--- src/rtl/reduce_serial.sv ---
// ---------------------------------------------------------------------------
// reduce_serial
//
// Serial bit-vector reducer. A COUNT_OF_BITS-wide vector and a 3-bit operator
// code are accepted over a valid/ready handshake. The vector is then folded
// BITS_PER_CYCLE bits per clock into a single accumulator bit. The finalised
// bit is presented over a second valid/ready handshake.
//
// Handshake semantics (both sides): a transfer happens on the rising clock
// edge where valid && ready are both high. A producer must hold its data
// stable while valid is high and ready is low. A consumer may assert ready
// at any time, because ready has no effect while valid is low.
//
// Operator codes: 0 AND, 1 OR, 2 XOR, 3 NAND, 4 NOR, 5 IMP (b -> acc, left
// fold from bit 0). Codes 6 and 7 are reserved and always produce 0.
//
// Parameters:
//   COUNT_OF_BITS   width of the input vector (>= 2)
//   BITS_PER_CYCLE  bits folded per RUN cycle (1 .. COUNT_OF_BITS-1)
//
// Ports:
//   clk        sole clock, rising edge
//   rst        asynchronous active-high reset
//   in_valid   bitvector/op valid
//   in_ready   block can accept (high only in IDLE)
//   bitvector  vector to reduce
//   op         operator code
//   out_valid  reduce holds a final result
//   out_ready  consumer accepts the result
//   reduce     registered result bit
//   busy       high in RUN or DONE
//   fsm_state  current FSM state (0 IDLE, 1 RUN, 2 DONE), for observation
//   done_count 16-bit saturating count of output handshakes; present only
//              when REDUCE_SERIAL_STATS_EN is defined
//
// Optional feature macro: REDUCE_SERIAL_STATS_EN
// ---------------------------------------------------------------------------
module reduce_serial #(
    parameter int COUNT_OF_BITS  = 4,
    parameter int BITS_PER_CYCLE = 1
) (
    input  logic                     clk,
    input  logic                     rst,
    input  logic                     in_valid,
    output logic                     in_ready,
    input  logic [COUNT_OF_BITS-1:0] bitvector,
    input  logic [2:0]               op,
    output logic                     out_valid,
    input  logic                     out_ready,
    output logic                     reduce,
    output logic                     busy,
    output logic [1:0]               fsm_state
`ifdef REDUCE_SERIAL_STATS_EN
    ,
    output logic [15:0]              done_count
`endif
);

    // Index must be able to hold COUNT_OF_BITS-1 plus a chunk step.
    localparam int IDX_W = $clog2(COUNT_OF_BITS) + 1;

    localparam logic [2:0] OP_AND  = 3'd0;
    localparam logic [2:0] OP_OR   = 3'd1;
    localparam logic [2:0] OP_XOR  = 3'd2;
    localparam logic [2:0] OP_NAND = 3'd3;
    localparam logic [2:0] OP_NOR  = 3'd4;
    localparam logic [2:0] OP_IMP  = 3'd5;

    typedef enum logic [1:0] {
        S_IDLE = 2'd0,
        S_RUN  = 2'd1,
        S_DONE = 2'd2
    } state_t;

    state_t                   state_q;
    logic [COUNT_OF_BITS-1:0] vec_q;
    logic [2:0]               op_q;
    logic                     acc_q;
    logic [IDX_W-1:0]         idx_q;
    logic                     out_valid_q;
    logic                     reduce_q;

    logic                     acc_next;
    logic                     last_chunk;
    logic [COUNT_OF_BITS-1:0] chunk;

    // One fold step. NAND/NOR fold like AND/OR; their inversion is applied
    // once to the final value, never per stage.
    function automatic logic fold_bit(input logic [2:0] code,
                                      input logic       acc,
                                      input logic       b);
        logic r;
        case (code)
            OP_AND, OP_NAND: r = acc & b;
            OP_OR,  OP_NOR:  r = acc | b;
            OP_XOR:          r = acc ^ b;
            OP_IMP:          r = ~b | acc;
            default:         r = acc;
        endcase
        return r;
    endfunction

    function automatic logic finalize(input logic [2:0] code,
                                      input logic       acc);
        logic r;
        case (code)
            OP_AND, OP_OR, OP_XOR, OP_IMP: r = acc;
            OP_NAND, OP_NOR:               r = ~acc;
            default:                       r = 1'b0;
        endcase
        return r;
    endfunction

    // Fold the current chunk in ascending bit order. The captured vector is
    // shifted so the chunk's first bit sits at position 0. Bits at or beyond
    // COUNT_OF_BITS in a partial last chunk are masked and never folded.
    always_comb begin
        acc_next = acc_q;
        chunk    = vec_q >> idx_q;
        for (int k = 0; k < BITS_PER_CYCLE; k++) begin
            if ((int'(idx_q) + k) < COUNT_OF_BITS) begin
                acc_next = fold_bit(op_q, acc_next, chunk[0]);
            end
            chunk = chunk >> 1;
        end
    end

    // This edge folds bit COUNT_OF_BITS-1 when the chunk reaches the top.
    assign last_chunk = (int'(idx_q) + BITS_PER_CYCLE) >= COUNT_OF_BITS;

    always_ff @(posedge clk or posedge rst) begin
        if (rst) begin
            state_q     <= S_IDLE;
            vec_q       <= '0;
            op_q        <= '0;
            acc_q       <= 1'b0;
            idx_q       <= '0;
            out_valid_q <= 1'b0;
            reduce_q    <= 1'b0;
        end else begin
            case (state_q)
                S_IDLE: begin
                    // in_ready is high in IDLE, so in_valid alone is a transfer.
                    if (in_valid) begin
                        vec_q   <= bitvector;
                        op_q    <= op;
                        acc_q   <= bitvector[0];
                        idx_q   <= IDX_W'(1);
                        state_q <= S_RUN;
                    end
                end
                S_RUN: begin
                    acc_q <= acc_next;
                    if (last_chunk) begin
                        idx_q       <= '0;
                        reduce_q    <= finalize(op_q, acc_next);
                        out_valid_q <= 1'b1;
                        state_q     <= S_DONE;
                    end else begin
                        idx_q <= idx_q + IDX_W'(BITS_PER_CYCLE);
                    end
                end
                S_DONE: begin
                    // reduce_q is left untouched so the result stays stable.
                    if (out_ready) begin
                        out_valid_q <= 1'b0;
                        state_q     <= S_IDLE;
                    end
                end
                default: begin
                    out_valid_q <= 1'b0;
                    state_q     <= S_IDLE;
                end
            endcase
        end
    end

    assign in_ready  = (state_q == S_IDLE);
    assign busy      = (state_q == S_RUN) || (state_q == S_DONE);
    assign out_valid = out_valid_q;
    assign reduce    = reduce_q;
    assign fsm_state = state_q;

`ifdef REDUCE_SERIAL_STATS_EN
    logic [15:0] done_count_q;

    // Saturating count of completed output handshakes.
    always_ff @(posedge clk or posedge rst) begin
        if (rst) begin
            done_count_q <= '0;
        end else if (out_valid_q && out_ready && (done_count_q != 16'hFFFF)) begin
            done_count_q <= done_count_q + 16'd1;
        end
    end

    assign done_count = done_count_q;
`endif

endmodule
--- config.mk ---
export PLATFORM = ihp-sg13g2
export DESIGN_NAME = reduce_serial
export DESIGN_NICKNAME = d
export VERILOG_FILES = /design/src/rtl/reduce_serial.sv
export SDC_FILE = /design/constraint.sdc
export NUM_CORES = 1
export LEC_CHECK = 0
export ABC_AREA = 1
export BUFFER_PORTS_ARGS = -buffer_cell sg13g2_buf_2
export CORE_AREA = 20 20 83 86
export CTS_BUF_LIST = sg13g2_buf_4
export DETAILED_ROUTE_END_ITERATION = 8
export DIE_AREA = 0 0 103 106
export SLEW_MARGIN = 10
export SYNTH_ARGS = -nofsm -noshare
export SYNTH_HDL_FRONTEND = slang
export SYNTH_SLANG_ARGS = --single-unit
--- constraint.sdc ---
create_clock -name clk -period 0.86 [get_ports clk]
set_input_delay 0.258 -clock clk [delete_from_list [all_inputs] [get_ports clk]]
set_output_delay 0.258 -clock clk [all_outputs]
set_load 0.005 [all_outputs]
==> run_results.csv, run 1 <==
group,metric,value,unit
routing,dr_total_vias,729,
critical_path,crit_arrival,1.10,ns
logic_synthesis,synth_largest_area_cell,"sg13g2_dfrbpq_1",
timing,report.final.hold_viol_count,0,
logic_synthesis,synthDominantCellAreaShare,51.2,%
place,dp.cells,133,
floorplan,floorplan.rows,16,
routing,routed_wire_length_per_instance,19.6,um
job,maxCapViolCount,0,
timing,fmax,960,MHz
critical_path,critPathMaxFanout,4,
logic_synthesis,ys.warnings.count,1,
place,place_area,0.00168,mm^2
global_route,grt_util_all_layers,3.80,%
global_route,initial_antenna_violation_count,0,
timing,fin_setup_tns,-0.409,ns
timing,finalSetupViolCount,4,
timing,timing.final.max_slew_violations,0,
timing,worst_setup_skew_after_layout,0.00233,ns
timing,number_of_max_fanout_violations_in_the_final_report,0,
logic_synthesis,synthesized_cell_area,0.00134,mm^2
final_layout,post_synthesis_to_final_layout_area_growth,37.7,%
global_route,gr-total-overflow,0,
timing,worst_slew_pin_slew,0.200,ns
final_layout,finalInstanceArea,0.00184,mm^2
logic_synthesis,syn_avg_cell_area,14.9,um^2
power_and_ir_drop,areal_power_density_over_the_cells,1690,mW/mm^2
routing,drt-vias-per-instance,5.13,
critical_path,series_of_cell_instances_along_the_critical_path,"inv_4, nand2_1, nand3_1, buf_1, nand3_1, nand3_1, nand2_1, nand2_2, nand2_1, nand3_1, nand2_1",
routing,firstDrtPassIters,4,
floorplan,die_height,106,um
place,dp_slack,-0.159,ns
routing,route.final.wire_length,2780,um
clock_network,ctsLongestPathBuffers,2,
clock_network,cts-buffers-inserted,3,
logic_synthesis,ys_seq_area_share,51.2,%
timing,slew-limit-headroom,92.0,%
timing,setup_repair_after_global_routing_missed_its_margin,"yes",
clock_network,cts_tree,"done",
routing,count_of_routing_violations_after_the_opening_detailed_route_iteration,49,
clock_network,ctsHoldBuffers,0,
power_and_ir_drop,report.power.total,3.12,mW
power_and_ir_drop,p_leak,132,nW
global_route,grt_start_max_net_pins,9,
floorplan,die_w,103,um
status,failed_checks,"setup timing",
floorplan,initial_core_util,35.5,%
timing,fin_ws,-0.182,ns
logic_synthesis,syn-num-nets,101,
final_layout,finalCoreUtilization,48.8,%
timing,fin_hold_ws,0.258,ns
logic_synthesis,synth-seq-cells,14,
power_and_ir_drop,vdd_drop_max,39000,uV
final_layout,n_antenna_cell,0,
place,dpl.hpwl,2240,um
critical_path,worst_path_largest_cell_delay,0.22,ns
critical_path,cp.buffers_inverters,2,
critical_path,critical-path-slowest-cell,"sg13g2_dfrbpq_2",
place,port_buffers,16,
logic_synthesis,syn_inst,90,
timing,period_utilization_post_route,121,%
clock_network,worst_setup_hold_path_clk_slew,0.05,ns
clock_network,cts_num_sinks,14,
floorplan,floorplan.tapcells,0,
place,gp_congestion,0.515,
critical_path,start_kind,"flop",
status,run_status,"finished, violations left",
final_layout,num-nets-final,154,
critical_path,timing.critical_path.to_type,"flop",
clock_network,worst_skew_pair.late_latency,0.17,ns
floorplan,core-area,0.00377,mm^2
logic_synthesis,yosys-top-cells-area,"sg13g2_dfrbpq_1 (51%), sg13g2_nand2_1 (9.8%), sg13g2_a21oi_1 (5.4%), sg13g2_mux2_1 (5.4%), sg13g2_nand3_1 (5.4%)",
floorplan,num_io_pins,17,
critical_path,worst_ep_required_time,0.92,ns
clock_network,cts_htree_levels,1,
critical_path,critPathTopFamily,"simple AND/OR/NAND/NOR gates",
floorplan,design.die.area,0.0109,mm^2
worst_hold_path,min_path_type,"in2reg",
logic_synthesis,synth_cell_types,17,
global_route,first_global_vias,758,
global_route,global_route_wire_length_before_repair,4600,um
final_layout,fraction_of_layout_cells_with_a_size_suffix_above_1,31.0,%
timing,finalWorstPathRequiredPeriod,1.04,ns
critical_path,critPathKind,"reg2reg",
final_layout,stdcell_count,142,
routing,antenna_violating_nets_post_route,0,
clock_network,clockRootBuffer,"sg13g2_buf_4",
routing,detail_route.drc_violations,0,
## area by class of cell
type	instances	area (um^2)
fillers	224	1930
flip-flops and latches	14	691
multi-input cells	61	595
repair buffers	49	423
inverters	14	85.3
clock buffers	3	43.5
clock inverters	1	5.44
## kinds of logic after synthesis
group                  after synthesis  share of synthesized area, %
muxes                                4                          5.42
AOI/OAI and AO/OA                   14                          9.49
and+or+nand+nor                     43                          27.0
buffers and inverters               15                          6.91
DFF                                 14                          51.2
## repair_timing
item	CTS	global route
gates resized for setup	12	5
gates cloned	0	0
pin swaps	3	3
endpoints found under the setup margin	7	8
setup buffers	5	2
## worst paths after layout
check                           end  cells past startpoint     start  slack, ns
max reg2reg                  reduce                     11  idx_q[0]      -0.18
min reg2reg                  reduce                      2    reduce       0.30
min                         op_q[2]                      3     op[2]       0.26
min in group asynchronous  idx_q[0]                      3       rst       0.44
max in group asynchronous   op_q[2]                      3       rst       0.34
max                          reduce                     11  idx_q[0]      -0.18
## synthesized netlist by cell type
cell type / n
sg13g2_nand2b_1: 2
sg13g2_dfrbpq_1: 14
sg13g2_buf_2: 1
sg13g2_nand2_2: 4
sg13g2_inv_1: 12
sg13g2_and3_1: 1
sg13g2_inv_4: 1
sg13g2_nor3_1: 2
sg13g2_mux2_1: 4
sg13g2_inv_2: 1
sg13g2_nand3_1: 8
sg13g2_a21oi_1: 8
sg13g2_o21ai_1: 6
sg13g2_nor2_1: 6
sg13g2_nand2_1: 18
sg13g2_nor2b_1: 1
sg13g2_nor2b_2: 1
## per-layer routing
metal / part of all wire, % / up-vias / wire length (um) / track usage [%]
Metal1: - / 409 / - / -
Metal2: 58 / 302 / 1630 / 10.8
Metal3: 38 / 18 / 1070 / 5.27
Metal4: 3.0 / 0 / 83 / 0
Metal5: 0 / - / 0 / 0
## power by group
group	internal, mW	total [mW]	switching [mW]
Clock	0.132	0.270	0.137
Sequential	1.30	1.44	0.138
Combinational	0.704	1.41	0.711
## worst register-to-register path, stage by stage (launching register included)
cell             delay, ns
sg13g2_dfrbpq_2       0.22
sg13g2_inv_4          0.03
sg13g2_nand2_1        0.03
sg13g2_nand3_1        0.11
sg13g2_buf_1          0.11
sg13g2_nand3_1        0.04
sg13g2_nand3_1        0.09
sg13g2_nand2_1        0.07
sg13g2_nand2_2        0.06
sg13g2_nand2_1        0.04
sg13g2_nand3_1        0.08
sg13g2_nand2_1        0.05
## flip-flops by register name, summed over array words and instances (netlist names)
name	flops
acc_q	1
fsm_state	2
idx_q	2
op_q	3
out_valid	1
reduce	1
vec_q	4
## layout by cell type (no fill, tap or decap)
cell / synthesis / final
sg13g2_a21oi_1: 8 / 7
sg13g2_a21oi_2: 0 / 1
sg13g2_and3_1: 1 / 1
sg13g2_buf_1: 0 / 28
sg13g2_buf_2: 1 / 19
sg13g2_buf_4: 0 / 3
sg13g2_buf_8: 0 / 2
sg13g2_dfrbpq_1: 14 / 11
sg13g2_dfrbpq_2: 0 / 3
sg13g2_inv_1: 12 / 12
sg13g2_inv_2: 1 / 2
sg13g2_inv_4: 1 / 1
sg13g2_mux2_1: 4 / 4
sg13g2_nand2_1: 18 / 13
sg13g2_nand2_2: 4 / 9
sg13g2_nand2b_1: 2 / 2
sg13g2_nand3_1: 8 / 8
sg13g2_nor2_1: 6 / 3
sg13g2_nor2_2: 0 / 3
sg13g2_nor2b_1: 1 / 1
sg13g2_nor2b_2: 1 / 1
sg13g2_nor3_1: 2 / 2
sg13g2_o21ai_1: 6 / 6
No activity file was read; power rests on OpenSTA's default activity.
==> run 2, diff against run 1 <==
--- a/config.mk
+++ b/config.mk
@@ -5,7 +5,6 @@
 export SDC_FILE = /design/constraint.sdc
 export NUM_CORES = 1
 export LEC_CHECK = 0
-export ABC_AREA = 1
 export BUFFER_PORTS_ARGS = -buffer_cell sg13g2_buf_2
 export CORE_AREA = 20 20 83 86
 export CTS_BUF_LIST = sg13g2_buf_4
==> run_results.csv, run 2 <==
group,metric,value,unit
status,run_status,"finished, violations left",
status,failed_checks,"setup timing",
clock_network,cts_htree_levels,1,
logic_synthesis,ys_seq_area_share,51.9,%
place,dp_slack,-0.127,ns
logic_synthesis,yosys-top-cells-count,"sg13g2_dfrbpq_1 (14), sg13g2_nor2_1 (8), sg13g2_mux2_1 (7), sg13g2_o21ai_1 (7), sg13g2_inv_1 (6)",
global_route,grt_util_all_layers,3.22,%
logic_synthesis,ys.warnings.count,1,
timing,report.final.hold_viol_count,0,
final_layout,largest_register_by_flop_count,"vec_q",
logic_synthesis,synthDominantCellAreaShare,51.9,%
logic_synthesis,synth_largest_area_cell,"sg13g2_dfrbpq_1",
logic_synthesis,syn-num-nets,84,
global_route,initial_antenna_violation_count,0,
routing,count_of_routing_violations_after_the_opening_detailed_route_iteration,73,
final_layout,post_synthesis_to_final_layout_area_growth,32.2,%
floorplan,die_w,103,um
logic_synthesis,yosys_most_used_dff,"sg13g2_dfrbpq_1",
timing,finalSetupViolCount,4,
timing,fin_ws,-0.137,ns
timing,number_of_max_fanout_violations_in_the_final_report,0,
timing,timing.final.max_slew_violations,0,
clock_network,worst_skew_pair.late_latency,0.17,ns
logic_synthesis,synthesized_cell_area,0.00132,mm^2
power_and_ir_drop,p_leak,138,nW
routing,dr_total_vias,625,
routing,drt-vias-per-instance,5.39,
critical_path,crit_arrival,1.03,ns
global_route,gr-total-overflow,0,
final_layout,n_antenna_cell,0,
critical_path,worst_r2r_path_depth,5,
critical_path,worst_path_largest_cell_delay,0.26,ns
place,dpl.hpwl,2000,um
floorplan,design.die.area,0.0109,mm^2
timing,fin_hold_ws,0.269,ns
worst_hold_path,min_path_type,"in2reg",
floorplan,floorplan.rows,16,
final_layout,fraction_of_layout_cells_with_a_size_suffix_above_1,27.6,%
critical_path,timing.critical_path.to_type,"flop",
clock_network,ctsLongestPathBuffers,2,
final_layout,num-nets-final,128,
clock_network,worst_setup_hold_path_clk_slew,0.05,ns
floorplan,initial_core_util,35.0,%
critical_path,reg2reg_setup_slack,-0.14,ns
floorplan,core-area,0.00377,mm^2
timing,worst_setup_skew_after_layout,0.00214,ns
power_and_ir_drop,areal_power_density_over_the_cells,1860,mW/mm^2
floorplan,floorplan.tapcells,0,
critical_path,critPathKind,"reg2reg",
critical_path,critPathMaxFanout,6,
timing,period_utilization_post_route,116,%
routing,route.final.wire_length,2420,um
job,maxCapViolCount,0,
power_and_ir_drop,vdd_drop_max,11700,uV
critical_path,critical_path.reg2reg.endpoint,"acc_q",
floorplan,num_io_pins,17,
global_route,first_global_vias,661,
timing,slew-limit-headroom,93.6,%
place,port_buffers,16,
place,gp_congestion,0.494,
final_layout,reg.largest.list,"vec_q x4, op_q x3",
critical_path,timing.critical_path.from,"idx_q[1]",
clock_network,cts_num_sinks,14,
critical_path,critical_path.endpoint,"acc_q",
logic_synthesis,syn_inst,73,
logic_synthesis,yosys-top-cells-area,"sg13g2_dfrbpq_1 (52%), sg13g2_mux2_1 (9.6%), sg13g2_o21ai_1 (4.8%), sg13g2_nor2_1 (4.4%), sg13g2_nand2b_1 (3.4%)",
routing,routed_wire_length_per_instance,20.9,um
floorplan,die_height,106,um
logic_synthesis,syn_avg_cell_area,18.1,um^2
clock_network,cts_tree,"done",
final_layout,largest_register_ff_count,4,
logic_synthesis,most_frequent_cell_after_synthesis,"sg13g2_dfrbpq_1",
critical_path,r2r_start,"idx_q[1]",
global_route,grt_start_max_net_pins,9,
routing,firstDrtPassIters,4,
clock_network,clockRootBuffer,"sg13g2_buf_4",
timing,finalWorstPathRequiredPeriod,0.997,ns
logic_synthesis,synth-seq-cells,14,
final_layout,most-common-layout-cells,"sg13g2_buf_1 (20), sg13g2_buf_2 (17), sg13g2_dfrbpq_1 (10)",
clock_network,cts-buffers-inserted,3,
final_layout,final_common_cell,"sg13g2_buf_1",
critical_path,series_of_cell_instances_along_the_critical_path,"mux4_1, nor2b_2, a22oi_1, and2_1, a221oi_1",
routing,detail_route.drc_violations,0,
routing,antenna_violating_nets_post_route,0,
global_route,global_route_wire_length_before_repair,3870,um
timing,worst_slew_pin_slew,0.162,ns
critical_path,worst_ep_required_time,0.90,ns
critical_path,start_kind,"flop",
logic_synthesis,synth_cell_types,23,
critical_path,critical-path-slowest-cell,"sg13g2_mux4_1",
timing,fmax,1000,MHz
timing,setup_repair_after_global_routing_missed_its_margin,"yes",
==> run 2: cell types whose count changed in the layout (fill, tap and decap cells not counted), moves of 3 or more <==
| cell | previous run | this run |
|---|---|---|
| sg13g2_a22oi_1 | 0 | 3 |
| sg13g2_nand2b_1 | 2 | 5 |
| sg13g2_nand3_1 | 8 | 1 |
| sg13g2_nor2_1 | 3 | 6 |
| sg13g2_inv_1 | 12 | 7 |
| sg13g2_mux2_1 | 4 | 7 |
| sg13g2_nand2_2 | 9 | 1 |
| sg13g2_buf_1 | 28 | 20 |
| sg13g2_a21oi_1 | 7 | 3 |
| sg13g2_a221oi_1 | 0 | 3 |
| sg13g2_nand2_1 | 13 | 2 |
==> run 2: metrics by stage <==
stage               total power [mW]  setup TNS (ns)  std cells  cell area (um^2)  util [%]
detailed placement              2.85          -0.232        109              1620      42.9
global route                    3.51          -0.634        116              1750      46.3
floorplan                       2.34          -0.173         73              1330         -
CTS                             3.19          -0.365        113              1690      44.9
finish                          3.26          -0.355        116              1750      46.3
global placement                2.81          -0.186        109              1620      42.9
==> run 2: per-layer routing <==
layer	routed length [um]	up-vias	part of all wire, %	global-route usage [%]
Metal5	0	-	0	0
Metal4	55	0	2.3	0.184
Metal3	916	10	38	4.51
Metal2	1450	258	60	8.87
Metal1	-	357	-	-
==> run 2: final cells by class <==
cell class | instances | area [um^2]
repair buffers | 40 | 370
multi-input cells | 52 | 604
clock buffers | 3 | 43.5
inverters | 6 | 32.7
fillers | 224 | 2020
clock inverters | 1 | 5.44
flip-flops and latches | 14 | 693
==> run 2: how the worst min path moves through the flow <==
stage	start	endpoint	slack, ns	depth (start not counted)
floorplan	reduce	reduce	0.29	2
CTS	bitvector[1]	vec_q[1]	0.26	2
global placement	out_valid	out_valid	0.30	1
detailed placement	reduce	reduce	0.30	2
global route	op[0]	op_q[0]	0.26	2
finish	op[0]	op_q[0]	0.27	2
==> run 2: power by group <==
part           total [mW]  internal, mW  switching, mW
Combinational        1.47         0.864          0.609
Clock               0.267         0.132          0.134
Sequential           1.52          1.36          0.167
==> run 2: kinds of logic (layout without fill, tap and decap cells) <==
kind of cell	Yosys count	in the layout	synth area share, %
and+or+nand+nor	25	25	16.5
muxes	9	9	14.0
DFF	14	14	51.9
xor gates and xnor gates	1	1	1.10
buffers and inverters	7	50	3.02
AOI/OAI and AO/OA	17	17	13.6
==> run 2: timing repair <==
item / CTS / global route
hold buffers: 0 / 0
setup buffers: 0 / 3
resized for setup: 6 / 4
pin swaps: 0 / 2
setup endpoints to repair: 5 / 4
hold endpoints to repair: 0 / 0
==> run 2: critical path: cells and delay by family, from the launching register on <==
kind,cells,cell delay [ns]
multiplexers,1,0.26
AO/OA/AOI/OAI,2,0.18
flip-flops,1,0.19
AND/OR/NAND/NOR,2,0.22
==> run 3, diff against run 2 <==
--- a/config.mk
+++ b/config.mk
@@ -5,11 +5,12 @@
 export SDC_FILE = /design/constraint.sdc
 export NUM_CORES = 1
 export LEC_CHECK = 0
-export BUFFER_PORTS_ARGS = -buffer_cell sg13g2_buf_2
+export ABC_AREA = 1
 export CORE_AREA = 20 20 83 86
 export CTS_BUF_LIST = sg13g2_buf_4
 export DETAILED_ROUTE_END_ITERATION = 8
 export DIE_AREA = 0 0 103 106
+export DONT_BUFFER_PORTS = 1
 export SLEW_MARGIN = 10
 export SYNTH_ARGS = -nofsm -noshare
 export SYNTH_HDL_FRONTEND = slang
==> run_results.csv, run 3 (synthesis gave the netlist of run 1 again) <==
group,metric,value,unit
clock_network,cts_num_sinks,14,
final_layout,multi_input_comb_area,593,um^2
routing,dr_total_vias,695,
floorplan,core-area,0.00377,mm^2
floorplan,num_io_pins,17,
timing,worst_slew_pin_slew,0.198,ns
floorplan,initial_core_util,35.5,%
final_layout,finalInstanceArea,0.00174,mm^2
floorplan,design.die.area,0.0109,mm^2
critical_path,worst_r2r_path_depth,10,
job,maxCapViolCount,0,
critical_path,critPathKind,"reg2reg",
final_layout,final.fill_count,224,
timing,period_utilization_post_route,123,%
critical_path,critical_path.reg2reg.endpoint,"acc_q",
routing,antenna_violating_nets_post_route,0,
routing,count_of_routing_violations_after_the_opening_detailed_route_iteration,34,
floorplan,floorplan.rows,16,
final_layout,most-common-layout-cells,"sg13g2_buf_1 (29), sg13g2_nand2_1 (12), sg13g2_inv_1 (12)",
worst_hold_path,hold_end,"fsm_state[1]",
clock_network,ctsHoldBuffers,0,
final_layout,largest_register_ff_count,4,
timing,timing.final.max_slew_violations,0,
global_route,globalRoutemetal2Util,10.3,%
global_route,initial_antenna_violation_count,0,
timing,worst_setup_skew_after_layout,0.00288,ns
timing,fmax,947,MHz
timing,report.final.hold_viol_count,0,
critical_path,critPathMaxFanout,4,
critical_path,series_of_cell_instances_along_the_critical_path,"inv_4, nand2_2, nand3_1, buf_1, nand3_1, nand3_1, nand2_2, nand2_2, o21ai_1, nand2_1",
clock_network,worst_setup_hold_path_clk_slew,0.05,ns
routing,drt-vias-per-instance,5.39,
floorplan,die_height,106,um
critical_path,worst_path_largest_cell_delay,0.22,ns
routing,route.final.wire_length,2630,um
timing,finalWorstPathRequiredPeriod,1.06,ns
power_and_ir_drop,p_leak,137,nW
critical_path,crit_arrival,1.12,ns
place,dpl.hpwl,2010,um
worst_hold_path,hp-start,"out_ready",
global_route,grt_busiest_layer,"Metal2",
critical_path,critical-path-slowest-cell,"sg13g2_dfrbpq_2",
floorplan,die_w,103,um
worst_hold_path,min_path_type,"in2reg",
timing,finalSetupViolCount,4,
critical_path,timing.critical_path.to_type,"flop",
global_route,first_global_vias,671,
final_layout,n_antenna_cell,0,
power_and_ir_drop,vdd_drop_max,14200,uV
timing,number_of_max_fanout_violations_in_the_final_report,0,
final_layout,largest_register_by_flop_count,"vec_q",
floorplan,floorplan.tapcells,0,
timing,fin_hold_ws,0.173,ns
clock_network,ctsLongestPathBuffers,2,
global_route,global_route.usage.metal4,0,%
clock_network,cts-buffers-inserted,3,
timing,slew-limit-headroom,92.1,%
clock_network,clockRootBuffer,"sg13g2_buf_4",
worst_hold_path,hold_depth,1,
final_layout,post_synthesis_to_final_layout_area_growth,29.7,%
clock_network,cts_tree,"done",
critical_path,start_kind,"flop",
power_and_ir_drop,areal_power_density_over_the_cells,1780,mW/mm^2
routing,firstDrtPassIters,4,
global_route,grtUsagemetal3,5.10,%
place,port_buffers,0,
critical_path,worst_ep_required_time,0.92,ns
final_layout,fraction_of_layout_cells_with_a_size_suffix_above_1,23.3,%
final_layout,finalCoreUtilization,46.0,%
status,run_status,"finished, violations left",
final_layout,num-nets-final,141,
timing,fin_ws,-0.196,ns
critical_path,reg2reg_setup_slack,-0.20,ns
routing,detail_route.drc_violations,0,
place,place_area,0.00154,mm^2
global_route,grt_start_max_net_pins,9,
clock_network,cts_htree_levels,1,
place,gp_congestion,0.531,
status,failed_checks,"setup timing",
routing,routed_wire_length_per_instance,20.4,um
critical_path,critPathTopFamily,"simple AND/OR/NAND/NOR gates",
global_route,gr-total-overflow,0,
power_and_ir_drop,report.power.total,3.09,mW
global_route,global_route_wire_length_before_repair,4280,um
clock_network,worst_skew_pair.late_latency,0.18,ns
critical_path,r2r_start,"idx_q[0]",
final_layout,ff_latch_area,691,um^2
final_layout,final_common_cell,"sg13g2_buf_1",
global_route,grt_util_all_layers,3.64,%
timing,setup_repair_after_global_routing_missed_its_margin,"yes",
final_layout,reg.largest.list,"vec_q x4, op_q x3",
critical_path,cp.buffers_inverters,2,
critical_path,worst-path-stages,10,
[run 3: cell types whose count changed in the layout (fill, tap and decap cells not counted), moves of 7 or more]
cell            previous run  this run
sg13g2_nand3_1             1         8
sg13g2_nand2_1             2        12
sg13g2_buf_1              20        29
sg13g2_buf_2              17         4
sg13g2_nand2_2             1        10
[run 3: area by class of cell]
class	count	area share, %
inverters	14	4.91
clock buffers	3	2.51
repair buffers	36	18.3
clock inverters	1	0.313
multi-input cells	61	34.2
flip-flops and latches	14	39.8
[run 3: stage by stage]
| stage | instances | setup TNS [ns] | setup WS (ns) |
|---|---|---|---|
| floorplan | 90 | -0.0927 | -0.0483 |
| global placement | 117 | -0.198 | -0.116 |
| detailed placement | 117 | -0.271 | -0.144 |
| CTS | 124 | -0.305 | -0.145 |
| global route | 129 | -0.717 | -0.300 |
| finish | 129 | -0.397 | -0.196 |
[run 3: timing repair]
action	4_1_cts	5_1_grt
endpoints found under the setup margin	8	10
resized for setup	17	2
setup buffers	4	5
pin swaps	4	4
[run 3: worst max path at each step]
| stage | from | endpoint |
|---|---|---|
| 2_1_floorplan | idx_q[0] | acc_q |
| 3_3_place_gp | idx_q[1] | reduce |
| 3_5_place_dp | idx_q[0] | reduce |
| 4_1_cts | idx_q[0] | reduce |
| 5_1_grt | idx_q[0] | acc_q |
| 6_report | idx_q[0] | acc_q |
[run 3: layer usage]
layer	wire, um	share of wire (%)
Metal4	100	3.8
Metal3	1090	41
Metal2	1440	55
Metal5	0	0
[run 3: where the power goes]
part | switching, mW | internal (mW)
clock | 0.131 | 0.132
sequential | 0.152 | 1.30
combinational | 0.680 | 0.696
